==> config.mk <==
export PLATFORM = asap7
export DESIGN_NAME = add_share_arbiter_flat
export DESIGN_NICKNAME = d
export VERILOG_FILES = /design/src/rtl/add_share_arbiter_pkg.sv /design/src/rtl/add_share_arbiter_if.sv /design/src/rtl/ADD.sv /design/src/rtl/add_rr_pick.sv /design/src/rtl/add_share_arbiter.sv /design/src/flat_wrapper.sv
export SDC_FILE = /design/constraint.sdc
export NUM_CORES = 1
export LEC_CHECK = 0
export BUFFER_PORTS_ARGS = -buffer_cell BUFx2_ASAP7_75t_R
export CORE_ASPECT_RATIO = 1.4
export CORE_MARGIN = 1
export CORE_UTILIZATION = 53
export CORNER = WC
export DETAILED_ROUTE_END_ITERATION = 12
export PLACE_DENSITY_LB_ADDON = 0.05
export SLEW_MARGIN = 20
export SYNTH_ARGS = -nofsm -noshare
export SYNTH_HDL_FRONTEND = slang
export SYNTH_SLANG_ARGS = --single-unit
==> constraint.sdc <==
# times in ps, capacitances in fF
create_clock -name CLK -period 620 [get_ports CLK]
set_clock_uncertainty 20 [all_clocks]
set_input_delay 31 -clock CLK [delete_from_list [all_inputs] [get_ports CLK]]
set_output_delay 31 -clock CLK [all_outputs]
set_load 5 [all_outputs]
==> src/rtl/add_share_arbiter_pkg.sv <==
// Shared types and constants for the shared-adder arbiter.
package add_share_arbiter_pkg;

    localparam int unsigned NREQ_DEF = 4;
    localparam int unsigned OPW      = 8;

    typedef enum logic [1:0] {
        IDLE = 2'd0,
        EXEC = 2'd1,
        DONE = 2'd2
    } state_e;

endpackage

==> src/rtl/add_share_arbiter_if.sv <==
// Requester/result bus for add_share_arbiter.
interface add_share_arbiter_if
    import add_share_arbiter_pkg::*;
#(
    parameter int unsigned NREQ = NREQ_DEF,
    parameter int unsigned IDW  = 2
);

    logic [NREQ-1:0]     REQ;
    logic [OPW*NREQ-1:0] A_BUS;
    logic [OPW*NREQ-1:0] B_BUS;
    logic [NREQ-1:0]     GNT;
    logic [OPW-1:0]      OUT;
    logic                CARRY;
    logic [IDW-1:0]      OUT_ID;
    logic                OUT_VALID;
    logic                OUT_READY;
    logic                BUSY;

    modport master (
        output REQ, A_BUS, B_BUS, OUT_READY,
        input  GNT, OUT, CARRY, OUT_ID, OUT_VALID, BUSY
    );

    modport slave (
        input  REQ, A_BUS, B_BUS, OUT_READY,
        output GNT, OUT, CARRY, OUT_ID, OUT_VALID, BUSY
    );

endinterface

==> src/rtl/ADD.sv <==
// 8-bit combinational adder with carry-out.
module ADD (
    input  logic [7:0] A,
    input  logic [7:0] B,
    output logic [7:0] S,
    output logic       CO
);

    assign {CO, S} = {1'b0, A} + {1'b0, B};

endmodule

==> src/rtl/add_rr_pick.sv <==
// Combinational round-robin picker: first requester at or after ptr_i, wrapping.
module add_rr_pick #(
    parameter int unsigned NREQ = 4,
    parameter int unsigned IDW  = 2
) (
    input  logic [NREQ-1:0] req_i,
    input  logic [IDW-1:0]  ptr_i,
    output logic [NREQ-1:0] win_o,
    output logic [IDW-1:0]  idx_o,
    output logic            any_o
);

    logic [IDW-1:0] cand;

    // Scan from farthest to nearest so the requester closest to ptr_i is written last.
    always_comb begin
        win_o = '0;
        idx_o = '0;
        any_o = |req_i;
        cand  = '0;
        for (int unsigned k = 0; k < NREQ; k++) begin
            cand = IDW'((32'(ptr_i) + NREQ - 1 - k) % NREQ);
            if (req_i[cand]) begin
                win_o       = '0;
                win_o[cand] = 1'b1;
                idx_o       = cand;
            end
        end
    end

endmodule

==> src/rtl/add_share_arbiter.sv <==
// Round-robin arbiter sharing one 8-bit ADD between NREQ requesters,
// with a registered result held under a valid/ready handshake.
module add_share_arbiter
    import add_share_arbiter_pkg::*;
#(
    parameter int unsigned NREQ = NREQ_DEF,
    parameter int unsigned IDW  = 2
) (
    input  logic              CLK,
    input  logic              RESET,
    add_share_arbiter_if.slave bus
);

    state_e          state_q, state_d;
    logic [IDW-1:0]  ptr_q, ptr_d;
    logic [IDW-1:0]  id_q, id_d;
    logic [OPW-1:0]  opa_q, opa_d;
    logic [OPW-1:0]  opb_q, opb_d;
    logic [NREQ-1:0] gnt_q, gnt_d;
    logic [OPW-1:0]  out_q, out_d;
    logic            carry_q, carry_d;
    logic [IDW-1:0]  out_id_q, out_id_d;
    logic            valid_q, valid_d;

    logic [NREQ-1:0] pick_win;
    logic [IDW-1:0]  pick_idx;
    logic            pick_any;
    logic [OPW-1:0]  sum_lo;
    logic            sum_co;

    add_rr_pick #(.NREQ(NREQ), .IDW(IDW)) u_pick (
        .req_i (bus.REQ),
        .ptr_i (ptr_q),
        .win_o (pick_win),
        .idx_o (pick_idx),
        .any_o (pick_any)
    );

    ADD u_add (
        .A  (opa_q),
        .B  (opb_q),
        .S  (sum_lo),
        .CO (sum_co)
    );

    // State and datapath registers; reset overrides every transition.
    always_ff @(posedge CLK) begin
        if (RESET) begin
            state_q  <= IDLE;
            ptr_q    <= '0;
            id_q     <= '0;
            opa_q    <= '0;
            opb_q    <= '0;
            gnt_q    <= '0;
            out_q    <= '0;
            carry_q  <= 1'b0;
            out_id_q <= '0;
            valid_q  <= 1'b0;
        end else begin
            state_q  <= state_d;
            ptr_q    <= ptr_d;
            id_q     <= id_d;
            opa_q    <= opa_d;
            opb_q    <= opb_d;
            gnt_q    <= gnt_d;
            out_q    <= out_d;
            carry_q  <= carry_d;
            out_id_q <= out_id_d;
            valid_q  <= valid_d;
        end
    end

    // Next-state: grant and capture in IDLE, add in EXEC, hold result until accepted in DONE.
    always_comb begin
        state_d  = state_q;
        ptr_d    = ptr_q;
        id_d     = id_q;
        opa_d    = opa_q;
        opb_d    = opb_q;
        gnt_d    = '0;
        out_d    = out_q;
        carry_d  = carry_q;
        out_id_d = out_id_q;
        valid_d  = valid_q;
        case (state_q)
            IDLE: begin
                if (pick_any) begin
                    opa_d   = bus.A_BUS[32'(pick_idx)*OPW +: OPW];
                    opb_d   = bus.B_BUS[32'(pick_idx)*OPW +: OPW];
                    id_d    = pick_idx;
                    gnt_d   = pick_win;
                    state_d = EXEC;
                end
            end
            EXEC: begin
                out_d    = sum_lo;
                carry_d  = sum_co;
                out_id_d = id_q;
                valid_d  = 1'b1;
                state_d  = DONE;
            end
            DONE: begin
                if (bus.OUT_READY) begin
                    valid_d = 1'b0;
                    ptr_d   = IDW'((32'(id_q) + 1) % NREQ);
                    state_d = IDLE;
                end
            end
            default: state_d = IDLE;
        endcase
    end

    assign bus.GNT       = gnt_q;
    assign bus.OUT       = out_q;
    assign bus.CARRY     = carry_q;
    assign bus.OUT_ID    = out_id_q;
    assign bus.OUT_VALID = valid_q;
    assign bus.BUSY      = (state_q != IDLE);

endmodule

==> src/flat_wrapper.sv <==
// flat-port wrapper written by rule: the top's interface ports become plain ports
module add_share_arbiter_flat import add_share_arbiter_pkg::*;
#(
    parameter int unsigned NREQ = NREQ_DEF,
    parameter int unsigned IDW  = 2
)
  (CLK, RESET, bus_REQ, bus_A_BUS, bus_B_BUS, bus_OUT_READY, bus_GNT, bus_OUT, bus_CARRY, bus_OUT_ID, bus_OUT_VALID, bus_BUSY);
  add_share_arbiter_if #(.NREQ(NREQ), .IDW(IDW)) bus_i ();
  input  logic CLK;
  input  logic RESET;
  input wire logic [$bits(bus_i.REQ)-1:0] bus_REQ;
  input wire logic [$bits(bus_i.A_BUS)-1:0] bus_A_BUS;
  input wire logic [$bits(bus_i.B_BUS)-1:0] bus_B_BUS;
  input wire logic [$bits(bus_i.OUT_READY)-1:0] bus_OUT_READY;
  output wire logic [$bits(bus_i.GNT)-1:0] bus_GNT;
  output wire logic [$bits(bus_i.OUT)-1:0] bus_OUT;
  output wire logic [$bits(bus_i.CARRY)-1:0] bus_CARRY;
  output wire logic [$bits(bus_i.OUT_ID)-1:0] bus_OUT_ID;
  output wire logic [$bits(bus_i.OUT_VALID)-1:0] bus_OUT_VALID;
  output wire logic [$bits(bus_i.BUSY)-1:0] bus_BUSY;
  assign bus_i.REQ = bus_REQ;
  assign bus_i.A_BUS = bus_A_BUS;
  assign bus_i.B_BUS = bus_B_BUS;
  assign bus_i.OUT_READY = bus_OUT_READY;
  assign bus_GNT = bus_i.GNT;
  assign bus_OUT = bus_i.OUT;
  assign bus_CARRY = bus_i.CARRY;
  assign bus_OUT_ID = bus_i.OUT_ID;
  assign bus_OUT_VALID = bus_i.OUT_VALID;
  assign bus_BUSY = bus_i.BUSY;
  add_share_arbiter #(.NREQ(NREQ), .IDW(IDW)) u_core (.CLK(CLK), .RESET(RESET), .bus(bus_i));
endmodule
==> results.cfg, run 1 <==
[worst_setup_path]
endpoint_kind = flip-flop
worst_setup_path_start_kind = flip-flop
crit_arrival_ps = 577
crit_path_top_delay_cell = DFFHQNx1
r2r.worst_path.cells = 7
reg2reg_slack_ps = 103
cp_slowest_stage_delay_ps = 145
worst_ep_required_time_ps = 680
cpMostUsedCell = AO21x1
r2r_end = u_core.opb_q[7]
cpLargestDelayFamily = compound AO/OA/AOI/OAI gates
cp_max_fo = 22
r2r-start = u_core.ptr_q[1]
path_cells = INVx5, AO221x1, AO21x1, BUFx3, AO21x1, AO222x2, BUFx2
crit_type = flip-flop to flip-flop
crit_buf_inv = 3

[synth]
synth_flop_cell = DFFHQNx1
synthDistinctLibCells = 41
seq_area_frac_synth_pct = 28.6
syn_inst = 303
synth_top_area_cell = DFFHQNx1
synth_top_area_share_pct = 28.6
syn-num-nets = 376
ys_warn_count = 1
synth_area_sq_um = 38.7
syn_area_per_cell_sq_um = 0.128
synth-async-reset-ratio_pct = 0
synth_top_cells_by_area = DFFHQNx1, AO21x1, AND2x2
synth-seq-cells = 38

[floorplanning]
num_rows = 37
start_util_pct = 53.9
pin_count = 88
die_h_um = 12.1
die_w_um = 9.22
core_sq_um = 71.7
dieArea_sq_um = 112

[cts]
cts_tree = done
root_buffer = BUFx2
clk_path_buf_depth = 2
clk_latency_ps = 79
cts_buffers = 5
clk_pin_slew_worst_paths_ps = 59
htreeDepth = 2
cts.sinks = 38
cts_setup_buffers = 0

[final_layout]
layout_commonest_cell = BUFx2
drive_gt1_share_pct = 60.8
nFillCells = 444
regArea_sq_um = 11.1
mostFrequentLayoutCells = BUFx2, AO21x1, DFFHQNx1
syn_to_final_growth_pct = 26.2
diodes = 0
nets = 495
multiInputGateArea_sq_um = 23.4
final_area_sq_um = 48.8

[global_routing]
grt_pass1_wl_um = 1320
grt_overflow = 0
grt_max_degree = 29
grt_pass1_vias = 3086
grtUsageTotal_pct = 9.02

[timing]
fin_crit_ps = 517
setup_viol = 0
hold_violations = 0
tightest_slew_ps = 169
finalSetupTns_ps = 0
timing.fmax_mhz = 1930
finalWorstSetupSlack_ps = 103
slew_violations = 0
min_period_over_period_pct = 83.4
rsz0062_at_grt = no
slew-limit-headroom_pct = 47.3

[drt]
vias = 3059
postRouteAntennaNets = 0
drt_first_pass_iters = 4
drtIter0Drc = 30
via_per_inst = 6.15
drc = 0
routed_wirelength_um = 796
post_drt_wl_per_cell_um = 1.60

[power_and_ir_drop]
p_per_area_nw_per_um2 = 3600
clkPwrFrac_pct = 16.6
combPwrFrac_pct = 40.5
p_sw_w = 0.0000580
power.internal_w = 0.000117
power_frac_seq_pct = 42.9
peakVddDrop_uv = 1060
p_total_w = 0.000176
switching_share_pct = 33.0
p_leak_nw = 611

[placement]
place.gp.congestion = 0.533
placed_area_sq_um = 44.4
port_buffers = 87
dp_hpwl_um = 608
post-place-ws_ps = 143

[outcome]
status = finished, final reports clean

[hold_path]
worst_hold_path.num_cells = 5
hold_end = u_core.opa_q[3]
holdCritStartpoint = bus_A_BUS[11]
hold_path_class = input pin to flip-flop

[flow_run]
max-cap-violations = 0
-- cell usage after synthesis (2+ instances only) --
master,instances
NAND2x1,9
INVx1,22
AOI221x1,3
OA211x2,11
AND2x2,30
BUFx6f,8
AOI21x1,7
OAI21x1,4
AND2x4,10
AO221x1,3
AO222x2,11
NOR2x1,18
BUFx4f,2
AO21x1,42
XOR2x2,6
DFFHQNx1,38
BUFx2,16
AND3x1,6
AO22x1,3
OA21x2,10
OR2x2,7
AO221x2,2
OR3x1,5
FAx1,2
XNOR2x2,5
BUFx3,3
MAJx2,6
-- layout make-up --
type	instances	area share, %
Sequential cell	38	22.7
Clock buffer	6	0.985
Multi-Input combinational cell	210	47.9
Inverter	25	2.45
Clock inverter	2	0.299
Tap cell	74	4.42
Timing Repair Buffer	142	21.3
-- power by group through the flow --
stage,logic (W),clock network [W],registers (W)
global route,0.0000744,0.0000317,0.0000763
global placement,0.0000643,0,0.0000779
CTS,0.0000711,0.0000298,0.0000755
finish,0.0000712,0.0000293,0.0000755
floorplan,0.0000579,0,0.0000757
detailed placement,0.0000646,0,0.0000780
-- state kept, by name (all words and copies together), names as in the netlist --
| register | count |
|---|---|
| u_core.bus.OUT_ID | 2 |
| u_core.bus.OUT | 8 |
| u_core.opa_q | 8 |
| u_core.opb_q | 8 |
| u_core.state_q | 2 |
| u_core.bus.OUT_VALID | 1 |
| u_core.id_q | 2 |
| u_core.ptr_q | 2 |
| u_core.bus.CARRY | 1 |
| u_core.bus.GNT | 4 |
-- repair_timing --
item,in CTS,in global routing
endpoints found under the setup margin,0,0
resized for setup,0,0
endpoints found under the hold margin,22,1
hold buffers,51,1
-- per-stage QoR --
| step | instances | util (%) | hold slack [ps] |
|---|---|---|---|
| after global routing | 497 | 68.1 | 12.0 |
| final | 497 | 68.1 | 12.8 |
| after global placement | 437 | 61.9 | 56.5 |
| after floorplan | 303 | - | 28.3 |
| after detailed placement | 437 | 61.9 | 56.4 |
| after CTS | 496 | 68.0 | 0.993 |
-- metal layers --
layer  GRT usage (%)  wire [um]
M4              3.33         66
M6                 0          0
M3              18.7        390
M7                 0          0
M5              3.96         45
M2              18.0        294
-- worst max-delay path by stage --
stage / startpoint / to / slack [ps] / cells after the start
finish: u_core.ptr_q[1] / u_core.opb_q[7] / 103 / 7
CTS: u_core.ptr_q[1] / u_core.opb_q[3] / 107 / 7
global placement: u_core.ptr_q[1] / u_core.opa_q[1] / 149 / 7
floorplan: u_core.opb_q[0] / u_core.bus.OUT[4] / 146 / 8
detailed placement: u_core.ptr_q[1] / u_core.opa_q[1] / 143 / 7
global route: u_core.ptr_q[1] / u_core.opb_q[3] / 89 / 8
-- logic make-up after synthesis --
family	after synthesis	share of synthesized area, %
and+or+nand+nor	89	22.1
adders and majority gates	8	3.09
AOI/OAI and AO/OA	101	30.3
xor gates and xnor gates	12	5.01
buffers and inverters	55	10.9
DFF	38	28.6
-- tightest hold or removal path: stages --
cell      delay [ps]
BUFx2             23
AND2x2            29
AOI21x1           13
AOI221x1          20
BUFx2             27
Power figures use the tool's default switching activity.
==> run 2: changes to the inputs <==
Clock period 620 ps to 480 ps, I/O delays scaled along.
==> run 2 against run 1 <==
  * Wire length up 3.8%
  * Register-to-register slack worse by 89 ps
  * Total power increased by 37%
  * Global-route usage up 0.43 points
  * Combinational power is 35% higher
  * Flip-flop and latch count is the same
  * Count of clock-buffer cells in the layout increased by 1
  * Die area unchanged
  * Worst setup slack worse by 89 ps
  * Core utilization rose by 1.8 points
  * Sequential share of layout area down 0.54 points
  * Cell count grew 2.8%
==> results.cfg, run 2 (synthesized netlist as in run 1, its figures left out) <==
[drt]
drt_first_pass_iters = 4
post_drt_wl_per_cell_um = 1.62
drtIter0Drc = 63
drc = 0
wl_m2_um = 299
routed_wirelength_um = 826
wl_m3_um = 400
routed.top_layer = M5
dr_wl_m4_um = 77
postRouteAntennaNets = 0
vias = 3180
via_per_inst = 6.22

[floorplanning]
pin_count = 88
start_util_pct = 53.9
die_w_um = 9.22
core_sq_um = 71.7
num_rows = 37
dieArea_sq_um = 112
die_h_um = 12.1

[cts]
htreeDepth = 2
cts_buffers = 5
clk_latency_ps = 82
cts_tree = done
clk_path_buf_depth = 2
cts.sinks = 38
root_buffer = BUFx2
clk_pin_slew_worst_paths_ps = 58

[hold_path]
hold_path_class = input pin to flip-flop

[global_routing]
grtUsageTotal_pct = 9.44
grt_pass1_vias = 3205
grt_overflow = 0
grt_pass1_wl_um = 1380
grt_max_degree = 27

[power_and_ir_drop]
p_per_area_nw_per_um2 = 4790
p_total_w = 0.000240
peakVddDrop_uv = 1580
p_leak_nw = 637

[final_layout]
instances_no_fill = 511
layout_commonest_cell = BUFx2
diodes = 0
mostFrequentLayoutCells = BUFx2, AO21x1, DFFHQNx1
nets = 509
syn_to_final_growth_pct = 29.6
final_area_sq_um = 50.2
drive_gt1_share_pct = 62.5

[timing]
min_period_over_period_pct = 97.1
hold_violations = 0
slew-limit-headroom_pct = 48.0
timing.fmax_mhz = 2150
setup_viol = 0
slew_violations = 0
finalWorstSetupSlack_ps = 13.8
fin_crit_ps = 466
tightest_slew_ps = 166
rsz0062_at_grt = no
finalSetupTns_ps = 0

[worst_setup_path]
crit_arrival_ps = 530
crit_type = flip-flop to flip-flop
worst_ep_required_time_ps = 543
endpoint_kind = flip-flop
worst_setup_path_start_kind = flip-flop
cp_max_fo = 26

[placement]
dp_cells = 446
place.gp.congestion = 0.524
post-place-ws_ps = 25.9
port_buffers = 87
placed_area_sq_um = 45.1
dp_hpwl_um = 628

[outcome]
status = finished, final reports clean

[flow_run]
max-cap-violations = 0
[run 2: routing by layer]
metal | up-vias | track usage, %
M5 | 0 | 4.37
M1 | 1305 | -
M2 | 1663 | 18.6
M4 | 46 | 4.13
M3 | 166 | 19.1
M6 | 0 | 0
M7 | - | 0
[run 2: worst max-delay path: stages (launching register included)]
cell and delay, ps:
DFFHQNx2 128, INVx5 25, AO221x1 41, AOI21x1 27, BUFx6f 47, AND2x2 42, AO21x1 33, AO222x2 65
BUFx2 31
[run 2: metrics by stage]
stage	util [%]	hold WS, ps
after global placement	62.9	47.2
after global routing	69.9	1.18
final	69.9	5.13
after floorplan	-	21.3
after detailed placement	62.9	47.5
after CTS	69.8	3.96
[run 2: what timing repair did]
item,4_1_cts,5_1_grt
setup endpoints to repair,0,11
hold buffers,56,0
resized for setup,0,2
setup buffers,0,1
endpoints found under the hold margin,22,0
[run 2: cell type report]
cell class	instances	area [sq um]
inverters	25	1.20
clock inverters	1	0.0729
clock buffers	7	0.773
well taps	74	2.16
flip-flops and latches	38	11.1
repair buffers	156	11.5
fillers	406	21.6
multi-input cells	210	23.4
[run 2: report_power, final]
part	leakage [nW]	switching (W)	internal, W
Sequential	105	0.00000868	0.0000872
Combinational	518	0.0000420	0.0000535
Clock	14.3	0.0000257	0.0000228
Total	637	0.0000764	0.000163
[run 2: worst paths after layout]
kind / start / to / slack, ps / depth (start not counted)
max: u_core.ptr_q[1] / u_core.opb_q[4] / 14 / 8
min: bus_A_BUS[11] / u_core.opa_q[3] / 5 / 5
max reg2reg: u_core.ptr_q[1] / u_core.opb_q[4] / 14 / 8
min reg2reg: u_core.bus.CARRY / u_core.bus.CARRY / 82 / 2
==> run 3: changes to the inputs <==
Settings changed: CORE_MARGIN 1 to 2.
==> run 3 against run 2 <==
  * Critical path depth unchanged
  * Clock power is 1% lower
  * Worst hold slack got worse by 2.8 ps
  * Critical path type unchanged
  * Register-to-register slack improved by 4 ps
  * Wire length increased by 11%
  * First-iteration DRC count fell by 33%
  * Sequential share of layout area is essentially flat
  * Non-clock buffer count is the same
  * Highest routed layer unchanged
==> results.cfg, run 3 (synthesized netlist as in run 1, its figures left out) <==
[outcome]
status = finished, final reports clean

[worst_setup_path]
path_depth = 8
crit_path_top_delay_cell = DFFHQNx1
worst_ep_required_time_ps = 521
path_cells = NOR2x1, FAx1, MAJx2, AO221x1, AND2x2, XNOR2x2, AO21x1, AND2x2
crit_type = flip-flop to flip-flop
r2r.worst_path.cells = 8
cp_slowest_stage_delay_ps = 115
r2r-start = u_core.opb_q[0]
cp_max_fo = 5
crit_buf_inv = 0
r2r_end = u_core.bus.OUT[6]
cpLargestDelayFamily = flip-flops
endpoint_kind = flip-flop
reg2reg_slack_ps = 18
worst_setup_path_start_kind = flip-flop
crit_arrival_ps = 503
cpMostUsedCell = AND2x2

[hold_path]
hold_end = u_core.opa_q[3]
worst_hold_path.num_cells = 5
holdCritStartpoint = bus_A_BUS[11]
hold_path_class = input pin to flip-flop

[drt]
wl_m2_um = 319
vias = 3207
dr_wl_m4_um = 101
drtIter0Drc = 42
wl_m3_um = 421
post_drt_wl_per_cell_um = 1.79
via_per_inst = 6.30
drc = 0
postRouteAntennaNets = 0
drt_first_pass_iters = 3
routed_wirelength_um = 913

[timing]
slew_violations = 0
min_period_over_period_pct = 96.3
finalSetupTns_ps = 0
fin_crit_ps = 462
slew-limit-headroom_pct = 52.3
hold_violations = 0
rsz0062_at_grt = no
timing.fmax_mhz = 2160
tightest_slew_ps = 153
setup_viol = 0

[final_layout]
layout_commonest_cell = BUFx2
nFillCells = 396
syn_to_final_growth_pct = 29.4
diodes = 0
drive_gt1_share_pct = 62.0
mostFrequentLayoutCells = BUFx2, AO21x1, DFFHQNx1
nets = 509
instances_no_fill = 509
fin_util_pct = 72.3

[placement]
dp_cells = 443
dp_hpwl_um = 717
port_buffers = 87
place.gp.congestion = 0.540

[power_and_ir_drop]
p_per_area_nw_per_um2 = 4790
peakVddDrop_uv = 1440
p_leak_nw = 635

[cts]
clk_latency_ps = 81
cts.sinks = 38
cts_buffers = 5
cts_tree = done
clk_pin_slew_worst_paths_ps = 57
clk_path_buf_depth = 2
htreeDepth = 2
root_buffer = BUFx2

[floorplanning]
dieArea_sq_um = 158
die_h_um = 14.1
die_w_um = 11.2
start_util_pct = 55.8
pin_count = 88
core_sq_um = 69.3
num_rows = 36

[flow_run]
max-cap-violations = 0

[global_routing]
grt_pass1_wl_um = 1460
grtUsageTotal_pct = 7.05
grt_pass1_vias = 3093
grt_max_degree = 28
grt_overflow = 0
[run 3: power breakdown]
group | switching, W | internal (W)
clock | 0.0000252 | 0.0000228
sequential | 0.00000849 | 0.0000872
combinational | 0.0000422 | 0.0000533
total | 0.0000759 | 0.000163
[run 3: how the worst max path moves through the flow]
stage	to	start	slack [ps]
after CTS	u_core.opb_q[5]	u_core.ptr_q[1]	15
after detailed placement	u_core.bus.OUT[6]	u_core.opb_q[0]	24
after global routing	u_core.bus.OUT[6]	u_core.opb_q[0]	8
after floorplan	u_core.bus.OUT[4]	u_core.opb_q[0]	6
final	u_core.bus.OUT[6]	u_core.opb_q[0]	18
after global placement	u_core.bus.OUT[6]	u_core.opb_q[0]	32
[run 3: timing repair]
action	CTS	global route
setup buffers	0	1
hold endpoints to repair	22	0
endpoints found under the setup margin	0	3
resized for setup	0	0
hold buffers	57	0
[run 3: layout make-up]
class,instances,area [sq um],area share [%]
multi-input cells,210,23.4,46.7
repair buffers,156,11.5,22.9
flip-flops and latches,38,11.1,22.1
well taps,72,2.10,4.19
inverters,25,1.20,2.39
clock buffers,7,0.773,1.54
clock inverters,1,0.0729,0.146
[run 3: per-stage QoR]
stage / setup slack (ps) / total power (W) / cell area (sq um) / hold slack, ps
floorplan: 6.01 / 0.000172 / 38.7 / 21.3
global placement: 32.2 / 0.000185 / 45.0 / 44.0
detailed placement: 23.9 / 0.000186 / 45.0 / 44.9
CTS: 15.1 / 0.000241 / 50.0 / 0.790
global route: 8.01 / 0.000248 / 50.1 / 0.775
finish: 17.8 / 0.000240 / 50.1 / 2.30
[run 3: per-layer routing]
metal  track usage (%)  share of wire (%)  vias to the layer above
M1                   -                  -                     1304
M2                13.3                 35                     1654
M3                13.9                 46                      192
M4                3.51                 11                       57
M5                3.90                7.8                        0
M6                   0                  0                        0
M7                   0                  0                        -
[run 3: worst reg2reg max path: cells and delay by family, from the launching register on]
kind	cells	stage delay [ps]
adder cells (fa/ha/maj)	2	95
AND/OR/NAND/NOR	3	100
AO/OA/AOI/OAI	2	69
flip-flops	1	115
XOR/XNOR	1	44
